<file path="src/rtl/mem_load_ctrl.sv">
// Byte-stream loader: takes bytes from a valid/ready source and writes them to
// the banked word memory one byte address at a time, padding a trailing half word.
module mem_load_ctrl #(
    parameter int unsigned HOLD_CYCLES    = 2,
    parameter int unsigned TIMEOUT_CYCLES = 65535,
    parameter logic [7:0]  PAD_VALUE      = 8'h00
) (
    input  logic        clk,
    input  logic        rst,
    input  logic        start,
    input  logic        abort,
    input  logic [15:0] base_addr,
    input  logic [15:0] byte_count,
    input  logic        in_valid,
    input  logic [7:0]  in_data,
    output logic        in_ready,
    output logic [15:0] mem_addr,
    output logic [7:0]  mem_data,
    output logic        mem_wr,
    output logic        busy,
    output logic        done,
    output logic        err,
    output logic [15:0] bytes_done
);

    localparam logic [2:0] S_IDLE = 3'd0;
    localparam logic [2:0] S_WAIT = 3'd1;
    localparam logic [2:0] S_HOLD = 3'd2;
    localparam logic [2:0] S_PAD  = 3'd3;
    localparam logic [2:0] S_DONE = 3'd4;

    localparam logic [3:0]  HOLD_LAST = 4'(HOLD_CYCLES - 1);
    localparam bit          TO_EN     = (TIMEOUT_CYCLES != 0);
    localparam logic [15:0] TO_LAST   = 16'(TIMEOUT_CYCLES - 1);

    logic [2:0]  state;
    logic [15:0] ptr;
    logic [15:0] rem;
    logic [15:0] to_cnt;
    logic [3:0]  hold_cnt;

    // Source handshake: a byte transfers on any edge where in_valid & in_ready.
    // in_ready depends only on state so the source never sees a combinational loop.
    assign in_ready = (state == S_WAIT);
    assign busy     = (state != S_IDLE);
    assign done     = (state == S_DONE);

    always_ff @(posedge clk or negedge rst) begin
        if (!rst) begin
            state      <= S_IDLE;
            ptr        <= '0;
            rem        <= '0;
            to_cnt     <= '0;
            hold_cnt   <= '0;
            mem_addr   <= '0;
            mem_data   <= '0;
            mem_wr     <= 1'b0;
            err        <= 1'b0;
            bytes_done <= '0;
        end else if (abort) begin
            state  <= S_IDLE;
            mem_wr <= 1'b0;
        end else begin
            case (state)
                S_IDLE: begin
                    if (start) begin
                        bytes_done <= '0;
                        err        <= 1'b0;
                        if (byte_count != 16'd0) begin
                            ptr    <= base_addr;
                            rem    <= byte_count;
                            to_cnt <= '0;
                            state  <= S_WAIT;
                        end else begin
                            state <= S_DONE;
                        end
                    end
                end
                S_WAIT: begin
                    if (in_valid) begin
                        mem_addr <= ptr;
                        mem_data <= in_data;
                        mem_wr   <= 1'b1;
                        hold_cnt <= '0;
                        to_cnt   <= '0;
                        state    <= S_HOLD;
                    end else if (TO_EN) begin
                        if (to_cnt == TO_LAST) begin
                            err   <= 1'b1;
                            state <= S_IDLE;
                        end else begin
                            to_cnt <= to_cnt + 16'd1;
                        end
                    end
                end
                S_HOLD: begin
                    if (hold_cnt == HOLD_LAST) begin
                        mem_wr     <= 1'b0;
                        ptr        <= ptr + 16'd1;
                        rem        <= rem - 16'd1;
                        bytes_done <= bytes_done + 16'd1;
                        // A final byte on an even address leaves the high half of its word unwritten.
                        if (rem == 16'd1) begin
                            state <= ptr[0] ? S_DONE : S_PAD;
                        end else begin
                            state <= S_WAIT;
                        end
                    end else begin
                        hold_cnt <= hold_cnt + 4'd1;
                    end
                end
                S_PAD: begin
                    // First PAD cycle is a setup gap, mirroring the WAIT cycle between real bytes.
                    if (!mem_wr) begin
                        mem_addr <= ptr;
                        mem_data <= PAD_VALUE;
                        mem_wr   <= 1'b1;
                        hold_cnt <= '0;
                    end else if (hold_cnt == HOLD_LAST) begin
                        mem_wr <= 1'b0;
                        state  <= S_DONE;
                    end else begin
                        hold_cnt <= hold_cnt + 4'd1;
                    end
                end
                S_DONE: begin
                    state <= S_IDLE;
                end
                default: begin
                    state <= S_IDLE;
                end
            endcase
        end
    end

endmodule

</file>
<file path="config.mk">
export PLATFORM = asap7
export DESIGN_NAME = mem_load_ctrl
export DESIGN_NICKNAME = d
export VERILOG_FILES = /design/src/rtl/mem_load_ctrl.sv
export SDC_FILE = /design/constraint.sdc
export NUM_CORES = 1
export LEC_CHECK = 0
export ABC_AREA = 1
export BUFFER_PORTS_ARGS = -buffer_cell BUFx2_ASAP7_75t_R
export CAP_MARGIN = 20
export CELL_PAD_IN_SITES_DETAIL_PLACEMENT = 1
export CELL_PAD_IN_SITES_GLOBAL_PLACEMENT = 1
export CORE_MARGIN = 0.5
export CORE_UTILIZATION = 30
export CORNER = BC
export CTS_BUF_LIST = BUFx8_ASAP7_75t_R
export CTS_CLUSTER_DIAMETER = 30
export CTS_CLUSTER_SIZE = 14
export DETAILED_ROUTE_END_ITERATION = 16
export HOLD_SLACK_MARGIN = 6.0
export PLACE_DENSITY = 0.54
export SETUP_SLACK_MARGIN = 40.0
export SYNTH_ARGS = -nofsm -noshare
export SYNTH_HDL_FRONTEND = slang
export SYNTH_SLANG_ARGS = --single-unit
</file>
<file path="constraint.sdc">
# times in ps, capacitances in fF
create_clock -name clk -period 368 [get_ports clk]
set_clock_uncertainty 15 [all_clocks]
set_input_delay 36.8 -clock clk [delete_from_list [all_inputs] [get_ports clk]]
set_output_delay 36.8 -clock clk [all_outputs]
set_load 5 [all_outputs]
</file>
Yosys cells after proc, flatten, opt, wreduce, memory -nomap -nowiden
Cells that the tools add are included.

Bits in registers: 97. Logic and storage cells: 100.

Add/sub/neg operators: 5. Equal/unequal tests: 21. Muxes and demuxes: 47. Bitwise logic cells: 1. Reductions and logical operators: 16.

Operators by type and width (number): two-way mux 16 bit (14); one-hot mux 16 bit (2 select lines) (5); adder 16 x 1 -> 16 bit, second input constant (3); two-way mux 3 bit (10); AND reduction 5 bit (4); inequality test 3 bit, second input constant (6); equality test 16 x 1 -> 1 bit, second input constant (1); equality test 16 bit, second input constant (1); two-way mux 8 bit (2); one-hot mux 8 bit (2 select lines) (1); nonzero test 16 bit (1); subtractor 16 x 1 -> 16 bit, second input constant (1); two-way mux 4 bit (3); inequality test 2 bit, second input constant (6); one-hot mux 3 bit (4 select lines) (1); one-hot mux 4 bit (3 select lines) (1); two-way mux 1 bit (8); AND reduction 4 bit (2); equality test 3 x 2 -> 1 bit, second input constant (2); AND reduction 3 bit (2); nonzero test 2 bit (3); nonzero test 3 bit (2); adder 4 x 1 -> 4 bit, second input constant (1); equality test 4 x 1 -> 1 bit, second input constant (1); other kinds (9) (9).

Logic depth before layout (Yosys ltp)
Gate-level depths: netlist of the first run.

Depth in word-level cells: 5. Depth in mapped cells: 11. Gate-level depth less buffers: 10.

Worst setup path after synthesis of the first run
Ideal clock, no wire load.

Kind: register -> register. Start: register state[1]. End: register mem_addr[13]. Setup time: 14.8 ps. Arrival: 213.1 ps. Slack: 125.1 ps. Stages on the path, launching flop included: 9. Path buffers: 1. Period minus slack after synthesis: 242.9 ps. Cell sequence: DFFASRHQNx1 > INVx1 > NOR2x2 > NAND2x2 > INVx2 > OR4x1 > BUFx2 > NOR2x1 > AO21x1.

Word-level cells in the longest chain between the ends: 3. Elaborated cells on any way between the ends: 7. Classes of those cells: 4 x eq/ne; 1 x mux; 2 x reduce/logical.

RTL lines: start: declaration (line 36) `logic [2:0] state;`; start signal: assignment (line 104) `state <= ptr[0] ? S_DONE : S_PAD;`; equality test 3 x 1 -> 1 bit *; named net in_ready (line 16) `output logic in_ready,`; inequality test 2 bit (no line) / nonzero test 2 bit (equally long branches); AND reduction 4 bit (no line); end signal: assignment (line 81) `mem_addr <= ptr;`; end signal: assignment (line 115) `mem_addr <= ptr;`; end: declaration (line 17) `output logic [15:0] mem_addr,`.

Mark *: on every way through the listed nets, which the timed path passes. The rest lies on a longest branch. A chain may end at the register's enable or synchronous reset.

Worst setup path in the final report of the first run
Start: register state[2]. End: register mem_addr[0].

Word-level cells in the longest chain between the ends: 3. Elaborated cells on any way between the ends: 7. Classes of those cells: 4 x eq/ne; 1 x mux; 2 x reduce/logical.

RTL lines: equality test 3 x 2 -> 1 bit / equality test 3 x 1 -> 1 bit (equally long branches) (line 64) `case (state)`; inequality test 2 bit (no line) / nonzero test 2 bit (equally long branches); AND reduction 4 bit (no line).

Several ways; a longest one is shown, not always the timed one.

==> impl_metrics.env, run 1 <==
export IMPL_h_tree_depth=3
export IMPL_die_h_um=19.0
export IMPL_dr_total_vias=6852
export IMPL_pin_count=90
export IMPL_seq_area_frac_synth_pct=37.7
export IMPL_grt_util_all_layers_pct=7.35
export IMPL_worstSkewPairLatency_ps=43
export IMPL_power_leakage_nw=54.8
export IMPL_outcome="finished clean"
export IMPL_cts_tree="built"
export IMPL_p_int_w=0.000930
export IMPL_synthesis_instances=758
export IMPL_critical_path_max_fanout=48
export IMPL_mappedNetlistArea_um2=97.6
export IMPL_clkSinkCount=97
export IMPL_finalWorstPathRequiredPeriod_ps=295
export IMPL_worst_r2r_cell_count=8
export IMPL_cts_clk_slew_worst_paths_ps=15
export IMPL_r2r_slack_ps=73
export IMPL_ctsHoldBuffers=46
export IMPL_cts_resized=0
export IMPL_detailedPlacementHpwl_um=1570
export IMPL_post_synth_num_cell_types=34
export IMPL_tightestPinTransition_ps=159
export IMPL_ys_async_sr_fraction_pct=100
export IMPL_effective_utilization_at_floorplan_pct=30.5
export IMPL_classification_of_the_worst_slack_hold_path="in2async"
export IMPL_cts_inserted_buffers=9
export IMPL_vdd_ir_drop_worst_mv=3.46
export IMPL_number_of_synthesized_register_bits=97
export IMPL_synth_yosys_warnings=1
export IMPL_finalWeightedCongestion=0.534
export IMPL_routedWlPerCell_um=1.88
export IMPL_drt_total_wl_um=2100
export IMPL_slew_headroom_pct=50.2
export IMPL_antenna_diode_count=0
export IMPL_final_nets=1025
export IMPL_critical_path_required_ps=382
export IMPL_power_per_cell_area_nw_per_um2=14500
export IMPL_drt_pre_antenna_iters=2
export IMPL_floorplan_rows=66
export IMPL_grt_max_degree=49
export IMPL_vias_per_cell=6.13
export IMPL_final_core_utilization_pct=36.2
export IMPL_core_region_area_um2=320
export IMPL_synth_flop_cell="DFFASRHQNx1_ASAP7_75t_R"
export IMPL_power_switching_share_pct=44.6
export IMPL_setup_repair_after_global_routing_missed_its_margin="no"
export IMPL_ant_nets=0
export IMPL_drt_iter0_drc=138
export IMPL_timing_critical_path_to_type="flop"
export IMPL_timing_critical_path_arrival_ps=310
export IMPL_horizontal_extent_of_the_die_um=19.0
export IMPL_place_port_buffers=89
export IMPL_share_clk_of_total_power_pct=16.5
export IMPL_final_max_slew_violation_count=0
export IMPL_area_delta_synth_final_pct=18.8
export IMPL_crit_start_category="flop"
export IMPL_tns_ps=0
export IMPL_rr_startpoint="state[2]$_DFFE_PN0P_"
export IMPL_wire_length_of_the_first_global_routing_pass_um=3410
export IMPL_commonest_non_fill_non_tap_cell_in_the_layout="BUFx2_ASAP7_75t_R"
export IMPL_die_area_um2=363
export IMPL_vias_in_the_first_global_route=6792
export IMPL_mostFrequentLayoutCells="BUFx2_ASAP7_75t_R, NOR2x1_ASAP7_75t_R, INVx1_ASAP7_75t_R"
export IMPL_power_share_sequential_pct=37.7
export IMPL_fillCellCount=2022
export IMPL_detail_route_drc_violations=0
export IMPL_combPwrFrac_pct=45.8
export IMPL_power_switching_w=0.000748
export IMPL_setup_viol=0
export IMPL_timing_final_crit_share_pct=80.3
export IMPL_max_freq_mhz=3390
export IMPL_clockBufferDepth=2
export IMPL_regToRegEndpoint="mem_addr[0]$_DFFE_PN0P_"
export IMPL_global_route_overflow_total=0
export IMPL_timing_final_hold_violations=0
export IMPL_post_synth_cell_area_avg_um2=0.129
export IMPL_drive_gt1_share_pct=24.0
export IMPL_crit_path_category="reg2reg"
export IMPL_maxCapViolations=0
export IMPL_cts_setup_buffers=0
export IMPL_cts_root_buf="BUFx8_ASAP7_75t_R"
[registers in the layout (all words and copies together) (netlist names)]
register    flops
state           3
to_cnt         16
mem_addr       16
hold_cnt        4
ptr            16
mem_wr          1
err             1
mem_data        8
bytes_done     16
rem            16
[power by group through the flow]
stage	Clock (W)	Combinational, W	Sequential [W]
finish	0.000277	0.000768	0.000633
global placement	0	0.000761	0.000645
CTS	0.000286	0.000777	0.000637
global route	0.000296	0.000811	0.000644
detailed placement	0	0.000764	0.000644
floorplan	0	0.000669	0.000606
[cells by family (layout without fill, tap and decap cells)]
group                     after synthesis  count (layout)  share of synthesized area [%]
AOI/OAI and AO/OA                     200             200                           22.1
DFF                                    97              97                           37.7
buffers and inverters                 143             274                           8.02
and+or+nand+nor                       305             305                           30.2
xor gates and xnor gates               12              12                           1.97
other                                   1              97                         0.0448
[stage by stage]
stage / power, W / hold slack [ps] / cell area, µm² / setup slack (ps) / cells
after floorplan: 0.00128 / 4.90 / 102 / 125 / 854
after global placement: 0.00141 / 23.7 / 110 / 83.8 / 1054
after detailed placement: 0.00141 / 24.2 / 110 / 82.0 / 1054
after CTS: 0.00170 / 6.03 / 116 / 79.7 / 1116
after global routing: 0.00175 / 6.32 / 116 / 60.9 / 1117
final: 0.00168 / 6.74 / 116 / 72.6 / 1117
[area by class of cell]
| type | count | area, µm² | area share, % |
|---|---|---|---|
| Multi-Input combinational cell | 517 | 53.0 | 45.7 |
| Tie cell | 97 | 4.24 | 3.66 |
| Tap cell | 132 | 3.85 | 3.32 |
| Clock buffer | 10 | 1.75 | 1.51 |
| Timing Repair Buffer | 147 | 11.0 | 9.48 |
| Clock inverter | 6 | 0.408 | 0.352 |
| Sequential cell | 97 | 36.8 | 31.7 |
| Inverter | 111 | 5.00 | 4.31 |
[Yosys cell counts (all sizes together) (4+ instances only)]
cell type	count	area (µm²)
DFFASRHQN	97	36.8
AND2	26	2.27
XOR2	10	1.60
BUF	32	2.83
AO21	66	5.77
NOR3	16	2.57
OAI21	77	8.98
OA21	12	1.22
NOR2	110	9.86
NAND3	13	2.08
AOI21	33	3.85
NAND2	107	9.71
AND3	19	1.68
AOI22	4	0.583
INV	111	5.00
OR4	6	0.612
[layer usage]
| layer | wire length, µm | up-vias | GRT usage [%] |
|---|---|---|---|
| M7 | 0 | - | 0 |
| M6 | 0 | 0 | 0 |
| M5 | 41 | 0 | 1.56 |
| M4 | 85 | 55 | 1.55 |
| M3 | 1020 | 177 | 14.6 |
| M2 | 948 | 3860 | 18.0 |
| M1 | - | 2760 | - |
[worst max-delay path by stage]
stage / end / cells past startpoint / start / slack [ps]
finish: mem_addr[0]$_DFFE_PN0P_ / 8 / state[2]$_DFFE_PN0P_ / 73
global route: mem_addr[2]$_DFFE_PN0P_ / 8 / state[2]$_DFFE_PN0P_ / 61
CTS: mem_addr[0]$_DFFE_PN0P_ / 8 / state[2]$_DFFE_PN0P_ / 80
detailed placement: mem_addr[1]$_DFFE_PN0P_ / 8 / state[2]$_DFFE_PN0P_ / 82
global placement: bytes_done[13]$_DFFE_PN0P_ / 9 / state[2]$_DFFE_PN0P_ / 84
floorplan: mem_addr[13]$_DFFE_PN0P_ / 8 / state[1]$_DFFE_PN0P_ / 125
[critical path, cell delays in order (launching register included)]
cell	delay, ps
DFFASRHQNx1_ASAP7_75t_R	61
INVx2_ASAP7_75t_R	13
NOR2x1_ASAP7_75t_R	33
NAND2x2_ASAP7_75t_R	41
NOR2x1_ASAP7_75t_R	12
OR4x1_ASAP7_75t_R	28
BUFx6f_ASAP7_75t_R	21
NOR2x1_ASAP7_75t_R	15
AO21x1_ASAP7_75t_R	14
Power figures use the tool's default switching activity.
==> run 2, diff against run 1 <==
--- a/config.mk
+++ b/config.mk
@@ -5,7 +5,7 @@
 export SDC_FILE = /design/constraint.sdc
 export NUM_CORES = 1
 export LEC_CHECK = 0
-export ABC_AREA = 1
+export ABC_AREA = 0
 export BUFFER_PORTS_ARGS = -buffer_cell BUFx2_ASAP7_75t_R
 export CAP_MARGIN = 20
 export CELL_PAD_IN_SITES_DETAIL_PLACEMENT = 1
==> constraint.sdc (replaced) <==
# times in ps, capacitances in fF
create_clock -name clk -period 310 [get_ports clk]
set_clock_uncertainty 15 [all_clocks]
set_input_delay 31 -clock clk [delete_from_list [all_inputs] [get_ports clk]]
set_output_delay 31 -clock clk [all_outputs]
set_load 5 [all_outputs]
==> impl_metrics.env, run 2 <==
export IMPL_outcome="finished clean"
export IMPL_clkSinkCount=97
export IMPL_detailedPlacementHpwl_um=1580
export IMPL_maxCapViolations=0
export IMPL_cts_tree="built"
export IMPL_drt_iter0_drc=168
export IMPL_post_synth_cell_area_avg_um2=0.138
export IMPL_synth_flop_cell="DFFASRHQNx1_ASAP7_75t_R"
export IMPL_power_share_sequential_pct=35.5
export IMPL_r2r_slack_ps=51
export IMPL_detail_route_drc_violations=0
export IMPL_setup_repair_after_global_routing_missed_its_margin="no"
export IMPL_area_fraction_of_the_dominant_cell_type_after_synthesis_pct=42.4
export IMPL_commonest_non_fill_non_tap_cell_in_the_layout="BUFx2_ASAP7_75t_R"
export IMPL_vias_in_the_first_global_route=6683
export IMPL_final_nets=912
export IMPL_area_delta_synth_final_pct=22.7
export IMPL_synthTopCellsByArea="DFFASRHQNx1_ASAP7_75t_R, AND3x1_ASAP7_75t_R, OR3x1_ASAP7_75t_R"
export IMPL_ant_nets=0
export IMPL_crit_path_category="reg2reg"
export IMPL_synth_yosys_warnings=1
export IMPL_cts_clk_slew_worst_paths_ps=14
export IMPL_seq_area_frac_synth_pct=42.4
export IMPL_power_switching_share_pct=42.6
export IMPL_antenna_diode_count=0
export IMPL_die_h_um=18.0
export IMPL_tns_ps=0
export IMPL_finalWorstPathRequiredPeriod_ps=259
export IMPL_drt_total_wl_um=2240
export IMPL_post_synth_num_cell_types=39
export IMPL_crit_start_category="flop"
export IMPL_place_port_buffers=89
export IMPL_synth_comb_area_leader="compound AO/OA/AOI/OAI gates"
export IMPL_mappedNetlistArea_um2=86.8
export IMPL_slew_headroom_pct=69.1
export IMPL_timing_critical_path_arrival_ps=273
export IMPL_p_int_w=0.00124
export IMPL_combPwrFrac_pct=49.6
export IMPL_synthXorXnorAreaFrac_pct=0.739
export IMPL_pin_count=90
export IMPL_ys_async_sr_fraction_pct=100
export IMPL_cts_inserted_buffers=9
export IMPL_mostFrequentLayoutCells="BUFx2_ASAP7_75t_R, DFFASRHQNx1_ASAP7_75t_R, TIEHIx1_ASAP7_75t_R"
export IMPL_post_synth_and_or_nand_nor_area_fraction_pct=22.9
export IMPL_timing_final_hold_violations=0
export IMPL_die_area_um2=324
export IMPL_h_tree_depth=3
export IMPL_routedWlPerCell_um=2.26
export IMPL_horizontal_extent_of_the_die_um=18.0
export IMPL_timing_final_crit_share_pct=83.5
export IMPL_grt_max_degree=41
export IMPL_synth_adder_area_share_pct=0
export IMPL_effective_utilization_at_floorplan_pct=30.6
export IMPL_floorplan_rows=62
export IMPL_vdd_ir_drop_worst_mv=4.71
export IMPL_critical_path_max_fanout=23
export IMPL_core_region_area_um2=284
export IMPL_grt_util_all_layers_pct=8.46
export IMPL_wire_length_of_the_first_global_routing_pass_um=3470
export IMPL_power_switching_w=0.000918
export IMPL_drt_pre_antenna_iters=4
export IMPL_classification_of_the_worst_slack_hold_path="in2reg"
export IMPL_fin_total_pwr_w=0.00215
export IMPL_power_per_cell_area_nw_per_um2=20200
export IMPL_timing_critical_path_to_type="flop"
export IMPL_global_route_overflow_total=0
export IMPL_final_max_slew_violation_count=0
export IMPL_drive_gt1_share_pct=34.3
export IMPL_dr_total_vias=7022
export IMPL_hold_slack_ps=8.19
export IMPL_setup_viol=0
export IMPL_max_freq_mhz=3860
export IMPL_vias_per_cell=7.06
export IMPL_finalWeightedCongestion=0.544
export IMPL_fillCellCount=1753
export IMPL_worstSkewPairLatency_ps=44
export IMPL_synthesis_instances=630
export IMPL_clockBufferDepth=2
export IMPL_cts_root_buf="BUFx8_ASAP7_75t_R"
export IMPL_complex_gate_fraction_of_the_synthesized_area_pct=26.1
export IMPL_power_leakage_nw=51.6
export IMPL_synth_commonest_cells="DFFASRHQNx1_ASAP7_75t_R, INVx1_ASAP7_75t_R, AND3x1_ASAP7_75t_R, OR3x1_ASAP7_75t_R, AO21x1_ASAP7_75t_R"
export IMPL_yosys_cell_count_top_type="DFFASRHQNx1_ASAP7_75t_R"
export IMPL_share_clk_of_total_power_pct=14.9
export IMPL_number_of_synthesized_register_bits=97
export IMPL_tightestPinTransition_ps=99.0
export IMPL_synth_largest_area_cell="DFFASRHQNx1_ASAP7_75t_R"
export IMPL_critical_path_required_ps=324
run 2: cell types whose count changed after synthesis, moves of 24 or more:
cell | previous run | this run
OAI21x1_ASAP7_75t_R | 77 | 17
NAND2x1_ASAP7_75t_R | 101 | 21
OR3x1_ASAP7_75t_R | 2 | 42
AND3x1_ASAP7_75t_R | 18 | 42
OA211x2_ASAP7_75t_R | 1 | 26
NOR2x1_ASAP7_75t_R | 106 | 27
AO21x1_ASAP7_75t_R | 66 | 38
run 2: final timing paths:
| path | startpoint | endpoint | cells past startpoint |
|---|---|---|---|
| max | state[2]$_DFFE_PN0P_ | mem_addr[6]$_DFFE_PN0P_ | 5 |
| min | base_addr[6] | ptr[6]$_DFFE_PN0P_ | 5 |
| max reg2reg | state[2]$_DFFE_PN0P_ | mem_addr[6]$_DFFE_PN0P_ | 5 |
| max in group asynchronous | rst | mem_addr[9]$_DFFE_PN0P_ | 4 |
| min reg2reg | rem[14]$_DFFE_PN0P_ | rem[14]$_DFFE_PN0P_ | 1 |
| min in group asynchronous | rst | bytes_done[4]$_DFFE_PN0P_ | 4 |
run 2: area by class of cell:
| type | count | area (µm²) | share of cell area, % |
|---|---|---|---|
| tie cells | 97 | 4.24 | 3.99 |
| repair buffers | 169 | 12.9 | 12.2 |
| inverters | 82 | 3.60 | 3.38 |
| well taps | 124 | 3.62 | 3.40 |
| clock buffers | 11 | 1.92 | 1.81 |
| flip-flops and latches | 97 | 36.8 | 34.5 |
| multi-input cells | 411 | 43.2 | 40.6 |
| clock inverters | 3 | 0.131 | 0.123 |
run 2: per-layer routing:
metal | GRT usage [%] | routed length, µm | vias up
M1 | - | - | 2623
M2 | 20.3 | 953 | 4033
M3 | 17.5 | 1140 | 309
M4 | 1.79 | 114 | 57
M5 | 1.65 | 36 | 0
M6 | 0 | 0 | 0
M7 | 0 | 0 | -
run 2: per-stage QoR:
stage,utilization (%),cell area (µm²),worst slack [ps],std cells
after CTS,37.4,106,45.9,992
after floorplan,-,91.0,80.5,726
after detailed placement,34.9,99.0,37.1,910
final,37.5,106,51.1,994
after global routing,37.5,106,42.1,994
after global placement,34.9,99.0,40.6,910
run 2: critical path, stage by stage (launching register included):
cell,delay (ps)
DFFASRHQNx1_ASAP7_75t_R,67
INVx1_ASAP7_75t_R,29
OR4x2_ASAP7_75t_R,51
NOR2x2_ASAP7_75t_R,25
BUFx6f_ASAP7_75t_R,23
OA21x2_ASAP7_75t_R,22
run 2: cell families (layout without fill, tap and decap cells):
| family | Yosys count | after routing |
|---|---|---|
| and+or+nand+nor | 214 | 214 |
| buffers and inverters | 121 | 265 |
| other | 1 | 97 |
| AOI/OAI and AO/OA | 193 | 193 |
| xor gates and xnor gates | 4 | 4 |
| DFF | 97 | 97 |
run 2: what timing repair did:
action / CTS / global route
setup buffers: 3 / 2
pin swaps: 1 / 0
hold endpoints to repair: 63 / 0
setup endpoints to repair: 27 / 18
gates resized for setup: 1 / 1
hold buffers: 65 / 0
run 2: power groups by stage:
stage	clock, W	combinational, W	sequential, W
after CTS	0.000329	0.00105	0.000775
final	0.000321	0.00107	0.000765
after detailed placement	0	0.00102	0.000785
after global placement	0	0.00101	0.000783
after global routing	0.000343	0.00111	0.000777
after floorplan	0	0.000881	0.000744
==> run 3, diff against run 2 <==
--- a/config.mk
+++ b/config.mk
@@ -5,7 +5,7 @@
 export SDC_FILE = /design/constraint.sdc
 export NUM_CORES = 1
 export LEC_CHECK = 0
-export ABC_AREA = 0
+export ABC_AREA = 1
 export BUFFER_PORTS_ARGS = -buffer_cell BUFx2_ASAP7_75t_R
 export CAP_MARGIN = 20
 export CELL_PAD_IN_SITES_DETAIL_PLACEMENT = 1
@@ -18,7 +18,7 @@
 export CTS_CLUSTER_SIZE = 14
 export DETAILED_ROUTE_END_ITERATION = 16
 export HOLD_SLACK_MARGIN = 6.0
-export PLACE_DENSITY = 0.54
+export PLACE_DENSITY = 0.56
 export SETUP_SLACK_MARGIN = 40.0
 export SYNTH_ARGS = -nofsm -noshare
 export SYNTH_HDL_FRONTEND = slang
==> constraint.sdc (replaced) <==
# times in ps, capacitances in fF
create_clock -name clk -period 230 [get_ports clk]
set_clock_uncertainty 15 [all_clocks]
set_input_delay 23 -clock clk [delete_from_list [all_inputs] [get_ports clk]]
set_output_delay 23 -clock clk [all_outputs]
set_load 5 [all_outputs]
==> impl_metrics.env, run 3 (same netlist as run 1, synthesis figures left out) <==
export IMPL_classification_of_the_worst_slack_hold_path="in2async"
export IMPL_critPathMostFrequentCell="NAND2x2_ASAP7_75t_R"
export IMPL_critical_path_required_ps=246
export IMPL_crit_path_category="reg2reg"
export IMPL_commonest_non_fill_non_tap_cell_in_the_layout="BUFx2_ASAP7_75t_R"
export IMPL_drt_pre_antenna_iters=3
export IMPL_finalWorstPathRequiredPeriod_ps=230
export IMPL_pin_count=90
export IMPL_drt_iter0_drc=175
export IMPL_grt_max_degree=46
export IMPL_timing_final_hold_violations=0
export IMPL_crit_path_start="state[2]$_DFFE_PN0P_"
export IMPL_cts_tree="built"
export IMPL_worstSkewPairLatency_ps=45
export IMPL_tightestPinTransition_ps=66.3
export IMPL_slew_headroom_pct=79.3
export IMPL_timing_critical_path_arrival_ps=246
export IMPL_vdd_ir_drop_worst_mv=5.04
export IMPL_cts_clk_slew_worst_paths_ps=15
export IMPL_final_max_slew_violation_count=0
export IMPL_final_setup_margin_ps=-0.0785
export IMPL_count_of_buffer_and_inverter_cells_on_the_critical_path=3
export IMPL_clockBufferDepth=2
export IMPL_outcome="finished with violations"
export IMPL_vias_per_cell=6.07
export IMPL_detail_route_drc_violations=0
export IMPL_horizontal_extent_of_the_die_um=19.0
export IMPL_cts_root_buf="BUFx8_ASAP7_75t_R"
export IMPL_finalNonFillerCells=1245
export IMPL_critPathMaxStageDelay_ps=53
export IMPL_tns_ps=-0.0785
export IMPL_power_leakage_nw=69.6
export IMPL_core_region_area_um2=320
export IMPL_drive_gt1_share_pct=34.1
export IMPL_detailedPlacementHpwl_um=1670
export IMPL_routedWlPerCell_um=1.86
export IMPL_power_per_cell_area_nw_per_um2=22800
export IMPL_sequential_cell_area_um2=36.8
export IMPL_critical_path_slowest_cell="DFFASRHQNx1_ASAP7_75t_R"
export IMPL_grt_util_all_layers_pct=8.20
export IMPL_rr_startpoint="state[2]$_DFFE_PN0P_"
export IMPL_max_freq_mhz=4350
export IMPL_timing_final_crit_share_pct=100
export IMPL_finalWeightedCongestion=0.534
export IMPL_area_delta_synth_final_pct=32.7
export IMPL_setup_repair_after_global_routing_missed_its_margin="yes"
export IMPL_hold_slack_ps=7.71
export IMPL_maxCapViolations=0
export IMPL_global_route_overflow_total=0
export IMPL_fillCellCount=2117
export IMPL_mostFrequentLayoutCells="BUFx2_ASAP7_75t_R, NOR2x1_ASAP7_75t_R, NAND2x1_ASAP7_75t_R"
export IMPL_crit_chain="BUFx3 > NAND2x2 > NOR2x2 > NAND2x2 > INVx2 > OR4x1 > BUFx6f > NOR2x1 > AO21x1"
export IMPL_clkSinkCount=97
export IMPL_die_h_um=19.0
export IMPL_timing_critical_path_to_type="flop"
export IMPL_h_tree_depth=3
export IMPL_violated_checks="setup timing"
export IMPL_multi_input_comb_area_um2=53.5
export IMPL_place_port_buffers=89
export IMPL_crit_start_category="flop"
export IMPL_vias_in_the_first_global_route=7693
export IMPL_dp_cells=1107
export IMPL_wire_length_of_the_first_global_routing_pass_um=3790
export IMPL_final_nets=1153
export IMPL_final_core_utilization_pct=40.4
export IMPL_crit_family="simple AND/OR/NAND/NOR gates"
export IMPL_die_area_um2=363
export IMPL_dr_total_vias=7556
export IMPL_cts_inserted_buffers=9
export IMPL_setup_viol=1
export IMPL_antenna_diode_count=0
export IMPL_critical_path_max_fanout=20
export IMPL_effective_utilization_at_floorplan_pct=30.5
export IMPL_floorplan_rows=66
export IMPL_ant_nets=0
export IMPL_drt_total_wl_um=2320
## run 3: cell types whose count changed in the layout (fill, tap and decap cells not counted), sizes merged, moves of 25 or more
cell / previous run / this run
OAI21: 17 / 77
NOR2: 27 / 110
OR3: 43 / 2
INV: 85 / 118
AO21: 39 / 66
OA211: 26 / 1
BUF: 180 / 283
NAND2: 23 / 107
## run 3: repair_timing
item                                    4_1_cts  5_1_grt
hold buffers                                 91        0
resized for setup                            34        3
pin swaps                                     4        2
endpoints found under the hold margin        63        0
setup buffers                                27        0
endpoints found under the setup margin      100      100
gates cloned                                  4        0
## run 3: area by class of cell
| type | count | area share, % |
|---|---|---|
| Multi-Input combinational cell | 517 | 41.3 |
| Sequential cell | 97 | 28.4 |
| Timing Repair Buffer | 274 | 18.1 |
| Inverter | 111 | 4.07 |
| Tie cell | 97 | 3.28 |
| Tap cell | 132 | 2.97 |
| Clock buffer | 9 | 1.22 |
| Clock inverter | 7 | 0.653 |
| Timing Repair inverter | 1 | 0.0563 |
## run 3: metrics by stage
| step | power (W) | worst slack (ps) | area [µm²] |
|---|---|---|---|
| after floorplan | 0.00206 | -8.57 | 103 |
| after global placement | 0.00238 | 4.29 | 116 |
| after detailed placement | 0.00238 | 2.70 | 116 |
| after CTS | 0.00297 | 3.61 | 130 |
| after global routing | 0.00306 | -7.46 | 130 |
| final | 0.00295 | -0.0785 | 130 |
## run 3: worst paths after layout
path	to	slack [ps]	cells after the start
max	mem_addr[12]$_DFFE_PN0P_	-0.08	9
min	to_cnt[0]$_DFFE_PN0P_	8	4
max reg2reg	mem_addr[12]$_DFFE_PN0P_	-0.08	9
min reg2reg	bytes_done[14]$_DFFE_PN0P_	25	1
max in group asynchronous	rem[15]$_DFFE_PN0P_	170	4
min in group clk	rem[15]$_DFFE_PN0P_	9	5
## run 3: power breakdown
group / switching [W] / total [W] / leakage [nW] / internal (W)
Combinational: 0.000862 / 0.00151 / 57.1 / 0.000652
Sequential: 0.000166 / 0.000975 / 10.6 / 0.000808
Clock: 0.000262 / 0.000460 / 1.86 / 0.000198
Total: 0.00129 / 0.00295 / 69.6 / 0.00166
## run 3: worst register-to-register path, stage by stage (launching register included)
cell and delay [ps]:
DFFASRHQNx1_ASAP7_75t_R 53, BUFx3_ASAP7_75t_R 21, NAND2x2_ASAP7_75t_R 11, NOR2x2_ASAP7_75t_R 11, NAND2x2_ASAP7_75t_R 10, INVx2_ASAP7_75t_R 7, OR4x1_ASAP7_75t_R 31, BUFx6f_ASAP7_75t_R 21
NOR2x1_ASAP7_75t_R 24, AO21x1_ASAP7_75t_R 13
## run 3: metal layers
layer	global-route usage (%)	vias to the layer above	routed length, µm
M1	-	3015	-
M2	18.8	4273	993
M3	17.2	195	1190
M4	1.78	73	80
M5	1.95	0	61
M6	0	0	0
M7	0	-	0
